**config.mk**
```make
export PLATFORM = ihp-sg13g2
export DESIGN_NAME = fwft_split_reader
export DESIGN_NICKNAME = d
export VERILOG_FILES = /design/src/rtl/fifo_width_pkg.sv /design/src/rtl/fwft_split_reader.sv
export SDC_FILE = /design/constraint.sdc
export NUM_CORES = 1
export LEC_CHECK = 0
export BUFFER_PORTS_ARGS = -buffer_cell sg13g2_buf_4
export CORE_MARGIN = 35
export CORE_UTILIZATION = 54
export CTS_CLUSTER_DIAMETER = 60
export DETAILED_ROUTE_END_ITERATION = 8
export PLACE_DENSITY_LB_ADDON = 0.15
export SYNTH_ARGS = -nofsm -noshare
export SYNTH_HDL_FRONTEND = slang
export SYNTH_SLANG_ARGS = --single-unit
```
**constraint.sdc**
```tcl
create_clock -name clk -period 1.2 [get_ports clk]
set_input_delay 0.06 -clock clk [delete_from_list [all_inputs] [get_ports clk]]
set_output_delay 0.06 -clock clk [all_outputs]
set_load 0.02 [all_outputs]
```
**src/rtl/fifo_width_pkg.sv**
```systemverilog
// Shared types and lane helper for the wide/narrow FIFO width adapters.
// lane_select works on a word zero-extended to LANE_MAX_W so that every adapter can share it.
package fifo_width_pkg;

  typedef enum logic {IDLE, ACTIVE} state_e;

  localparam int unsigned LANE_MAX_W = 512;

  function automatic logic [LANE_MAX_W-1:0] lane_select(
    input logic [LANE_MAX_W-1:0] word,
    input int unsigned           idx,
    input int unsigned           lane_w
  );
    logic [LANE_MAX_W-1:0] mask;
    if (lane_w >= LANE_MAX_W) mask = '1;
    else                      mask = (LANE_MAX_W'(1) << lane_w) - LANE_MAX_W'(1);
    return (word >> (idx * lane_w)) & mask;
  endfunction

endpackage

```
**src/rtl/fwft_split_reader.sv**
```systemverilog
// Drains a wide FWFT FIFO word by word and replays each word as 2**WIDTH_RATIO_LOG2
// narrow valid/ready beats, LSB lane first, with no bubble between words.
module fwft_split_reader
  import fifo_width_pkg::*;
#(
  parameter  int unsigned RD_WIDTH_BYTES   = 4,
  parameter  int unsigned WIDTH_RATIO_LOG2 = 2,
  localparam int unsigned IN_WIDTH         = 8 * RD_WIDTH_BYTES,
  localparam int unsigned OUT_WIDTH        = IN_WIDTH >> WIDTH_RATIO_LOG2
) (
  input  logic                 clk,
  input  logic                 rst,
  input  logic                 fifo_empty,
  input  logic [IN_WIDTH-1:0]  fifo_rd_data,
  output logic                 fifo_rd_en,
  output logic                 out_valid,
  input  logic                 out_ready,
  output logic [OUT_WIDTH-1:0] out_data,
  output logic                 out_first,
  output logic                 out_last,
  input  logic                 flush,
  output logic                 busy
);

  localparam int unsigned RATIO  = 1 << WIDTH_RATIO_LOG2;
  // A ratio of 1 still needs a 1-bit counter; it simply never leaves zero.
  localparam int unsigned LANE_W = (WIDTH_RATIO_LOG2 > 0) ? WIDTH_RATIO_LOG2 : 1;
  localparam logic [LANE_W-1:0] LAST_LANE = LANE_W'(RATIO - 1);

  if ((OUT_WIDTH * RATIO != IN_WIDTH) || (OUT_WIDTH < 8) || (IN_WIDTH > LANE_MAX_W)) begin : g_param_err
    $error("fwft_split_reader: illegal width parameters");
  end

  state_e              r_state, w_state_nxt;
  logic [IN_WIDTH-1:0] r_hold,  w_hold_nxt;
  logic [LANE_W-1:0]   r_lane,  w_lane_nxt;

  logic w_active, w_beat_xfer, w_last_xfer, w_pop;

  assign w_active    = (r_state == ACTIVE);
  assign w_beat_xfer = w_active & out_ready;
  assign w_last_xfer = w_beat_xfer & (r_lane == LAST_LANE);
  // Reloading on the last accepted beat is what keeps consecutive words gap-free.
  assign w_pop       = !rst & !fifo_empty & !flush & (!w_active | w_last_xfer);

  assign fifo_rd_en = w_pop;
  assign out_valid  = w_active;
  assign busy       = w_active;
  assign out_first  = w_active & (r_lane == '0);
  assign out_last   = w_active & (r_lane == LAST_LANE);
  assign out_data   = OUT_WIDTH'(lane_select(LANE_MAX_W'(r_hold), int'(r_lane), OUT_WIDTH));

  always_comb begin
    w_state_nxt = r_state;
    w_hold_nxt  = r_hold;
    w_lane_nxt  = r_lane;
    if (flush) begin
      // Held word is dropped; a beat accepted this cycle has already left.
      w_state_nxt = IDLE;
      w_lane_nxt  = '0;
    end else if (w_pop) begin
      w_state_nxt = ACTIVE;
      w_hold_nxt  = fifo_rd_data;
      w_lane_nxt  = '0;
    end else if (w_last_xfer) begin
      w_state_nxt = IDLE;
    end else if (w_beat_xfer) begin
      w_lane_nxt  = r_lane + LANE_W'(1);
    end
  end

  always_ff @(posedge clk) begin
    if (rst) begin
      r_state <= IDLE;
      r_hold  <= '0;
      r_lane  <= '0;
    end else begin
      r_state <= w_state_nxt;
      r_hold  <= w_hold_nxt;
      r_lane  <= w_lane_nxt;
    end
  end

endmodule

```
==> flow_summary_export.csv, run 1 <==
group,metric,value,unit
status,outcome,"finished, final reports clean",
synthesis,postSynthCellCount,176,
synthesis,muxShareOfSynthArea,0.0886,
synthesis,syn_area_per_cell,19.5,µm²
global_route,grt.busiest_layer,"Metal2",
timing,finClkSkew,3.84,ps
timing,setup_violations,0,
finish,fillers,219,
route,route.detailed.drc,0,
timing,drv_fanout,0,
route,dr.first_iter.drc_count,91,
synthesis,synth_compound_area_frac,0.149,
route,wl_per_cell,24.2,µm
synthesis,synth_flop_cell,"dfrbpq_1",
timing,max_slew.worst_pin.slew,235,ps
finish,multi_input_area,1530,µm²
clocking,cts_root_buf,"buf_4",
clocking,tritoncts,"built",
timing,fin_setup_tns,0,ps
floorplan,die_x,150,µm
timing,maxSlewHeadroom,0.906,
placed_design,placed_cells,265,
global_route,grt_pass1_wl,11100,µm
pwr,ir_drop,4.07,mV
clocking,clk_latency,220,ps
clocking,postCtsSetupRepairBufs,0,
route,detail-route-antenna-nets,0,
synthesis,synth_area,3440,µm²
synthesis,ys_ff_latch,35,
timing,rsz0062_at_grt,"false",
timing,fin_crit,1120,ps
synthesis,yosysWarnings,1,
synthesis,synth_xor_area_frac,0.00422,
floorplan,die_area,22400,µm²
finish,diodes,0,
route,viasPerCell,5.04,
clocking,clockBufferDepth,2,
placed_design,dpl.hpwl,5760,µm
timing,finalMaxSlewViolations,0,
global_route,grt_pass1_vias,1631,
clocking,clock-sinks,35,
finish,post_route_cells_drive_above_1_share,0.413,
pwr,p_per_area,497,nW/µm²
finish,final_util,0.848,
critical_path,required,1140,ps
critical_path,worstPathMaxFanout,8,
placed_design,gp_congestion,0.513,
global_route,antenna_found_initial,0,
synthesis,synth_comb_area_leader,"simple AND/OR/NAND/NOR gates",
synthesis,ys_seq_area_frac,0.498,
floorplan,die_h,150,µm
placed_design,numPortBuffers,49,
finish,final_cells,312,
timing,whs,27.0,ps
route,vias,1574,
floorplan,rows,20,
finish,seqCellArea,1710,µm²
job,max_cap_violations,0,
finish,final_nets,346,
synthesis,synth-simple-area-share,0.204,
floorplan,initial_core_util,0.571,
worst_hold_path,worstHoldPathType,"in2reg",
floorplan,io_pins,50,
pwr,p_leak,103,nW
floorplan,taps,0,
critical_path,arrival,1060,ps
clocking,clk_pin_slew_worst_paths,40,ps
clocking,cts.htree.levels,3,
finish,final_cell_mix,"58 x buf_4, 35 x dfrbpq_1, 35 x tiehi",
global_route,grt_use_metal3,0.0676,
critical_path,cp-start-kind,"flip-flop",
route,dr_wl_metal4,226,µm
global_route,metal2_usage,0.118,
floorplan,core-area,6020,µm²
synthesis,synth_cell_types,24,
route,routedLengthmetal2,4200,µm
clocking,cts_buffers,9,
finish,final_common_cell,"buf_4",
timing,fmax,0.889,GHz
finish,syn2layout_area_growth,48.6,%
critical_path,cp-end-kind,"output port",
global_route,grt_util_metal4,0.00363,
global_route,overflow,0,
route,finalWirelength,7540,µm
route,routed-wl-metal3,3110,µm
global_route,grt_max_degree,9,
timing,min_period_over_period,0.937,
global_route,grt_usage,0.0458,
pwr,design_power_total,2.54,mW
timing,hold_violations,0,
route,drtPass1Iterations,4,
critical_path,path_class,"reg2out",
==> metrics by stage <==
| stage | instance area [µm²] | worst slack, ps |
|---|---|---|
| floorplan | 3690 | 320 |
| global placement | 4410 | 185 |
| detailed placement | 4410 | 160 |
| CTS | 5090 | 52.4 |
| global route | 5110 | 15.8 |
| finish | 5110 | 75.2 |
==> flip-flops by register name, summed over array words and instances, names as in the netlist <==
name    flops
r_lane      2
busy        1
r_hold     32
==> path summary, 6_finish.rpt <==
check / from / end / slack [ps] / cells past startpoint
setup / recovery: r_lane[0] / out_data[7] / 80 / 4
hold / removal: fifo_rd_data[7] / r_hold[7] / 30 / 3
setup reg to reg: r_lane[0] / r_hold[26] / 150 / 6
hold reg to reg: r_hold[1] / r_hold[1] / 310 / 2
==> timing repair <==
action | in CTS | in global routing
cloned | 0 | 0
hold endpoints to repair | 33 | 1
gates resized for setup | 2 | 1
hold buffers | 32 | 1
endpoints found under the setup margin | 5 | 4
==> per-layer routing <==
layer   share of wire  up-vias
Metal4          0.030        0
Metal3           0.41       24
Metal5              0        -
Metal1              -      862
Metal2           0.56      688
==> worst max-delay path, cell delays in order (launching register included) <==
cell and delay (ps):
dfrbpq_1 200, buf_2 150, buf_2 160, mux4_1 250
buf_4 90
==> final cells by class <==
cell class,instances,share of cell area
multi-input cells,124,0.300
clock buffers,9,0.0256
tie cells,35,0.0497
flip-flops and latches,35,0.335
inverters,2,0.00213
clock inverters,5,0.00532
repair buffers,102,0.282
==> kinds of logic after synthesis <==
kind of cell / after synthesis
AO/OA/AOI/OAI: 37
XOR/XNOR: 1
buffers and inverters: 16
flip-flops: 35
multiplexers: 8
other: 1
AND/OR/NAND/NOR: 78
==> synth_stat cells (3+ instances only) <==
cell type / count / area, µm²
a21oi_2: 31 / 450
and2_1: 3 / 27.2
buf_1: 6 / 43.5
buf_4: 3 / 43.5
buf_8: 3 / 70.8
dfrbpq_1: 35 / 1710
mux4_1: 8 / 305
nand2_1: 34 / 247
nand2_2: 30 / 327
nor2_1: 3 / 21.8
nor3_1: 3 / 27.2
==> report_power, final <==
group          switching (mW)  internal (mW)
combinational           0.140          0.187
clock                   0.276          0.287
sequential             0.0162           1.64
No activity file was read; power rests on OpenSTA's default activity.
==> run 2, diff against run 1 <==
ABC_AREA = 1   (was default)
clock period = 1.35 ns   (was 1.2 ns; I/O delays follow)
==> flow_summary_export.csv, run 2 <==
group,metric,value,unit
timing,drv_fanout,0,
finish,largest_reg_flops,32,
timing,finalMaxSlewViolations,0,
synthesis,synth_top_area_frac,0.483,
global_route,grt_max_degree,9,
route,wl_per_cell,22.6,µm
status,outcome,"finished, final reports clean",
clocking,clockBufferDepth,2,
critical_path,arrival,1120,ps
clocking,clk_latency,220,ps
synthesis,synth_area,3550,µm²
route,viasPerCell,5.04,
finish,syn2layout_area_growth,33.2,%
global_route,overflow,0,
placed_design,place_area,4560,µm²
clocking,clock-sinks,35,
route,vias,1851,
timing,fin_crit,1190,ps
route,detail-route-antenna-nets,0,
floorplan,taps,0,
critical_path,cp-start-kind,"flip-flop",
clocking,cts_buffers,9,
timing,maxSlewHeadroom,0.911,
synthesis,synth_flop_cell,"dfrbpq_1",
synthesis,ys_ff_latch,35,
route,route.detailed.drc,0,
global_route,grt_pass1_wl,12500,µm
timing,setup_violations,0,
route,dr_wl_metal4,215,µm
timing,hold_violations,0,
critical_path,required,1280,ps
synthesis,syn_area_per_cell,13.6,µm²
finish,diodes,0,
floorplan,die_h,151,µm
timing,rsz0062_at_grt,"false",
synthesis,yosysWarnings,1,
pwr,design_power_total,2.24,mW
worst_hold_path,worstHoldPathType,"in2reg",
floorplan,rows,20,
global_route,antenna_found_initial,0,
timing,min_period_over_period,0.883,
finish,final_cell_mix,"58 x buf_4, 45 x nand2_1, 43 x inv_1",
timing,fmax,0.839,GHz
placed_design,placed_cells,352,
floorplan,die_area,22800,µm²
timing,max_slew.worst_pin.slew,223,ps
clocking,cts_resized,0,
pwr,p_per_area,472,nW/µm²
critical_path,cp-end-kind,"output port",
synthesis,postSynthCellCount,262,
route,drtPass1Iterations,4,
synthesis,synth_commonest_cells,"45 x nand2_1, 38 x inv_1, 37 x nand3_1",
timing,finClkSkew,3.99,ps
clocking,tritoncts,"built",
route,finalWirelength,8300,µm
critical_path,path_class,"reg2out",
synthesis,yosys.area.top_type,"dfrbpq_1",
pwr,ir_drop,3.30,mV
synthesis,ys_seq_area_frac,0.483,
timing,whs,58.0,ps
finish,post_route_cells_drive_above_1_share,0.172,
timing,fin_setup_tns,0,ps
finish,top_register,"r_hold",
clocking,cts_root_buf,"buf_4",
clocking,clk_pin_slew_worst_paths,40,ps
clocking,cts.htree.levels,3,
route,routed-wl-metal3,3510,µm
finish,final_cells,367,
floorplan,die_x,151,µm
finish,final_nets,401,
floorplan,core-area,6100,µm²
route,dr.first_iter.drc_count,112,
global_route,grt_pass1_vias,1915,
synthesis,synth_cell_types,15,
placed_design,numPortBuffers,49,
route,routedLengthmetal2,4580,µm
finish,design_area,4730,µm²
global_route,grt_usage,0.0504,
synthesis,yosysMostFrequentCell,"nand2_1",
floorplan,initial_core_util,0.583,
pwr,p_leak,111,nW
floorplan,io_pins,50,
synthesis,ys_top_cells_by_area,"dfrbpq_1 48%, nand3_1 9.4%, nand2_1 9.2%, nor2b_1 8.7%, nand2b_1 8.2%",
job,max_cap_violations,0,
placed_design,dpl.hpwl,6750,µm
placed_design,gp_congestion,0.518,
finish,final_common_cell,"buf_4",
critical_path,worstPathMaxFanout,8,
[run 2: worst paths after layout]
kind	from	end	slack [ps]	cells past startpoint
setup / recovery	r_lane[1]	out_data[4]	160	6
setup reg to reg	r_lane[0]	r_hold[31]	250	7
hold reg to reg	r_hold[13]	r_hold[13]	350	2
hold / removal	out_ready	r_lane[1]	60	3
[run 2: final cells by class]
class	count	area (µm²)
Fill cell	296	1360
Timing Repair Buffer	71	884
Clock inverter	5	27.2
Tie cell	35	254
Inverter	38	207
Clock buffer	9	131
Sequential cell	35	1710
Multi-Input combinational cell	174	1520
[run 2: logic make-up after synthesis]
logic type      after synthesis  share of synthesized area
buf+inv                      52                     0.0889
flops                        35                      0.483
other cells                   1                    0.00204
compound gates               16                     0.0474
simple gates                158                      0.379
[run 2: timing repair]
| action | 4_1_cts | 5_1_grt |
|---|---|---|
| hold buffers | 1 | 0 |
| setup endpoints to repair | 0 | 0 |
| setup buffers | 0 | 0 |
| hold endpoints to repair | 1 | 0 |
[run 2: routing by layer]
layer   part of all wire  track usage
Metal4             0.026            0
Metal5                 0            0
Metal2              0.55        0.131
Metal3              0.42       0.0766
[run 2: critical path, stage by stage (launching register included)]
cell and delay, ps:
dfrbpq_1 240, inv_1 70, nor2_1 70, buf_1 210, a22oi_1 140, nand3_1 70
buf_4 110
[run 2: where the power goes]
part | internal (mW) | total [mW] | switching, mW
combinational | 0.142 | 0.255 | 0.113
sequential | 1.46 | 1.47 | 0.0162
clock | 0.255 | 0.506 | 0.250
total | 1.86 | 2.24 | 0.380
[run 2: metrics by stage]
step	setup WS, ps	util
2_1_floorplan	478	-
3_3_place_gp	281	0.748
3_5_place_dp	253	0.748
4_1_cts	158	0.776
5_1_grt	56.7	0.776
6_report	158	0.776
==> run 3, diff against run 2 <==
CORE_UTILIZATION = 58   (was 54)
GPL_TIMING_DRIVEN = 0   (was default)
==> flow_summary_export.csv, run 3 (synthesis gave the netlist of run 2 again) <==
group,metric,value,unit
placed_design,numPortBuffers,49,
critical_path,path_class,"reg2out",
clocking,cts_buffers,9,
critical_path,cp_slowest_stage_delay,170,ps
route,drtPass1Iterations,4,
floorplan,core-area,5580,µm²
floorplan,io_pins,50,
finish,diodes,0,
timing,hold_violations,0,
finish,top_register,"r_hold",
route,routedLengthmetal2,4510,µm
clocking,clock-sinks,35,
timing,fin_crit,1230,ps
clocking,cts_root_buf,"buf_4",
placed_design,placed_cells,357,
critical_path,path_delay_family,"buffers and inverters",
timing,finClkSkew,3.11,ps
floorplan,rows,19,
finish,final_common_cell,"buf_4",
floorplan,initial_core_util,0.636,
pwr,design_power_total,2.25,mW
placed_design,gp_congestion,0.504,
global_route,grt_pass1_wl,13000,µm
timing,setup_violations,0,
critical_path,cp-start-kind,"flip-flop",
route,vias,1935,
route,finalWirelength,8690,µm
critical_path,crit_chain,"buf_2, nand3_1, nand2_2, nand2_2, buf_2, buf_1, inv_1, buf_4",
worst_hold_path,hold_start,"out_ready",
pwr,p_per_area,465,nW/µm²
clocking,clockBufferDepth,2,
critical_path,path_buf_inv,5,
global_route,overflow,0,
critical_path,slowest_stage,"dfrbpq_1",
finish,largest_reg_flops,32,
floorplan,die_h,148,µm
critical_path,cp-end-kind,"output port",
clocking,clk_latency,220,ps
finish,final_cells,379,
timing,finalMaxSlewViolations,0,
floorplan,die_x,148,µm
floorplan,die_area,22000,µm²
pwr,ir_drop,3.97,mV
placed_design,dpl.hpwl,6960,µm
finish,syn2layout_area_growth,36.1,%
timing,fmax,0.816,GHz
critical_path,timing.reg2reg.setup_slack,130,ps
timing,drv_fanout,0,
job,max_cap_violations,0,
status,outcome,"finished, final reports clean",
finish,design_area,4840,µm²
critical_path,arrival,1160,ps
finish,final_cell_mix,"58 x buf_4, 45 x nand2_1, 43 x inv_1",
placed_design,place_area,4600,µm²
pwr,p_leak,80.8,nW
timing,max_slew.worst_pin.slew,217,ps
timing,whs,61.5,ps
critical_path,reg2reg_from,"r_lane[0]",
global_route,antenna_found_initial,0,
route,wl_per_cell,22.9,µm
clocking,clk_pin_slew_worst_paths,40,ps
route,detail-route-antenna-nets,0,
route,viasPerCell,5.11,
worst_hold_path,whs_path_depth,3,
clocking,cts.htree.levels,3,
critical_path,worstPathMaxFanout,8,
global_route,grt_max_degree,9,
finish,final_nets,413,
finish,post_route_cells_drive_above_1_share,0.182,
timing,maxSlewHeadroom,0.914,
timing,fin_setup_tns,0,ps
route,dr_wl_metal4,446,µm
critical_path,required,1280,ps
timing,min_period_over_period,0.908,
global_route,grt_usage,0.0542,
worst_hold_path,hold_path_end,"r_lane[1]",
route,dr.first_iter.drc_count,117,
floorplan,taps,0,
critical_path,r2r_end,"r_hold[21]",
critical_path,rr_worst_depth,9,
route,routed-wl-metal3,3730,µm
global_route,grt_pass1_vias,1885,
worst_hold_path,worstHoldPathType,"in2reg",
clocking,tritoncts,"built",
route,route.detailed.drc,0,
run 3: cell types whose count changed in the layout (fill, tap and decap cells not counted):
| cell | before | now |
|---|---|---|
| buf_1 | 19 | 28 |
| nor2b_1 | 34 | 33 |
| nor2b_2 | 0 | 1 |
| nor2_1 | 6 | 4 |
| buf_2 | 2 | 5 |
| nor2_2 | 1 | 3 |
run 3: layer usage:
layer / track usage / share of wire / up-vias
Metal1: - / - / 1040
Metal2: 0.140 / 0.52 / 822
Metal3: 0.0825 / 0.43 / 73
Metal4: 0.000404 / 0.051 / 0
Metal5: 0 / 0 / -
run 3: cell type report:
class | instances | area [µm²]
sequential | 35 | 1710
multi-input combinational | 174 | 1530
timing repair buffer | 69 | 867
fill | 212 | 749
tie | 35 | 254
inverter | 38 | 207
clock buffer | 9 | 131
buffer | 14 | 109
clock inverter | 5 | 27.2
run 3: worst max-delay path by stage:
stage                         start     endpoint  slack (ps)  depth (start not counted)
after floorplan           r_lane[0]   r_hold[10]         480                          7
after global placement    r_lane[0]   r_hold[11]         290                          7
after detailed placement  r_lane[0]   r_hold[13]         130                          8
after CTS                 r_lane[1]  out_data[0]          40                          5
after global routing      r_lane[0]   r_hold[21]         -10                          9
final                     r_lane[0]   fifo_rd_en         120                          8
run 3: worst register-to-register path: stages, from the launching register on:
cell      delay, ps
dfrbpq_1        170
buf_2           120
nand3_1         110
nand2_2          80
buf_1           140
buf_1           120
buf_1           160
nand3_1         130
nand2_1          60
nor2b_1          40
run 3: per-stage QoR:
stage / setup slack [ps] / util
CTS: 42.6 / 0.857
global route: -13.9 / 0.866
finish: 124 / 0.866
detailed placement: 134 / 0.823
global placement: 287 / 0.808
floorplan: 478 / -
run 3: repair_timing:
item,4_1_cts,5_1_grt
setup endpoints to repair,1,10
hold buffers,1,0
resized for setup,0,3
setup buffers,2,5
hold endpoints to repair,1,0
run 3: report_power, final:
| group | switching (mW) | total (mW) | internal (mW) |
|---|---|---|---|
| Sequential | 0.0170 | 1.48 | 1.46 |
| Combinational | 0.118 | 0.266 | 0.147 |
| Clock | 0.253 | 0.509 | 0.255 |
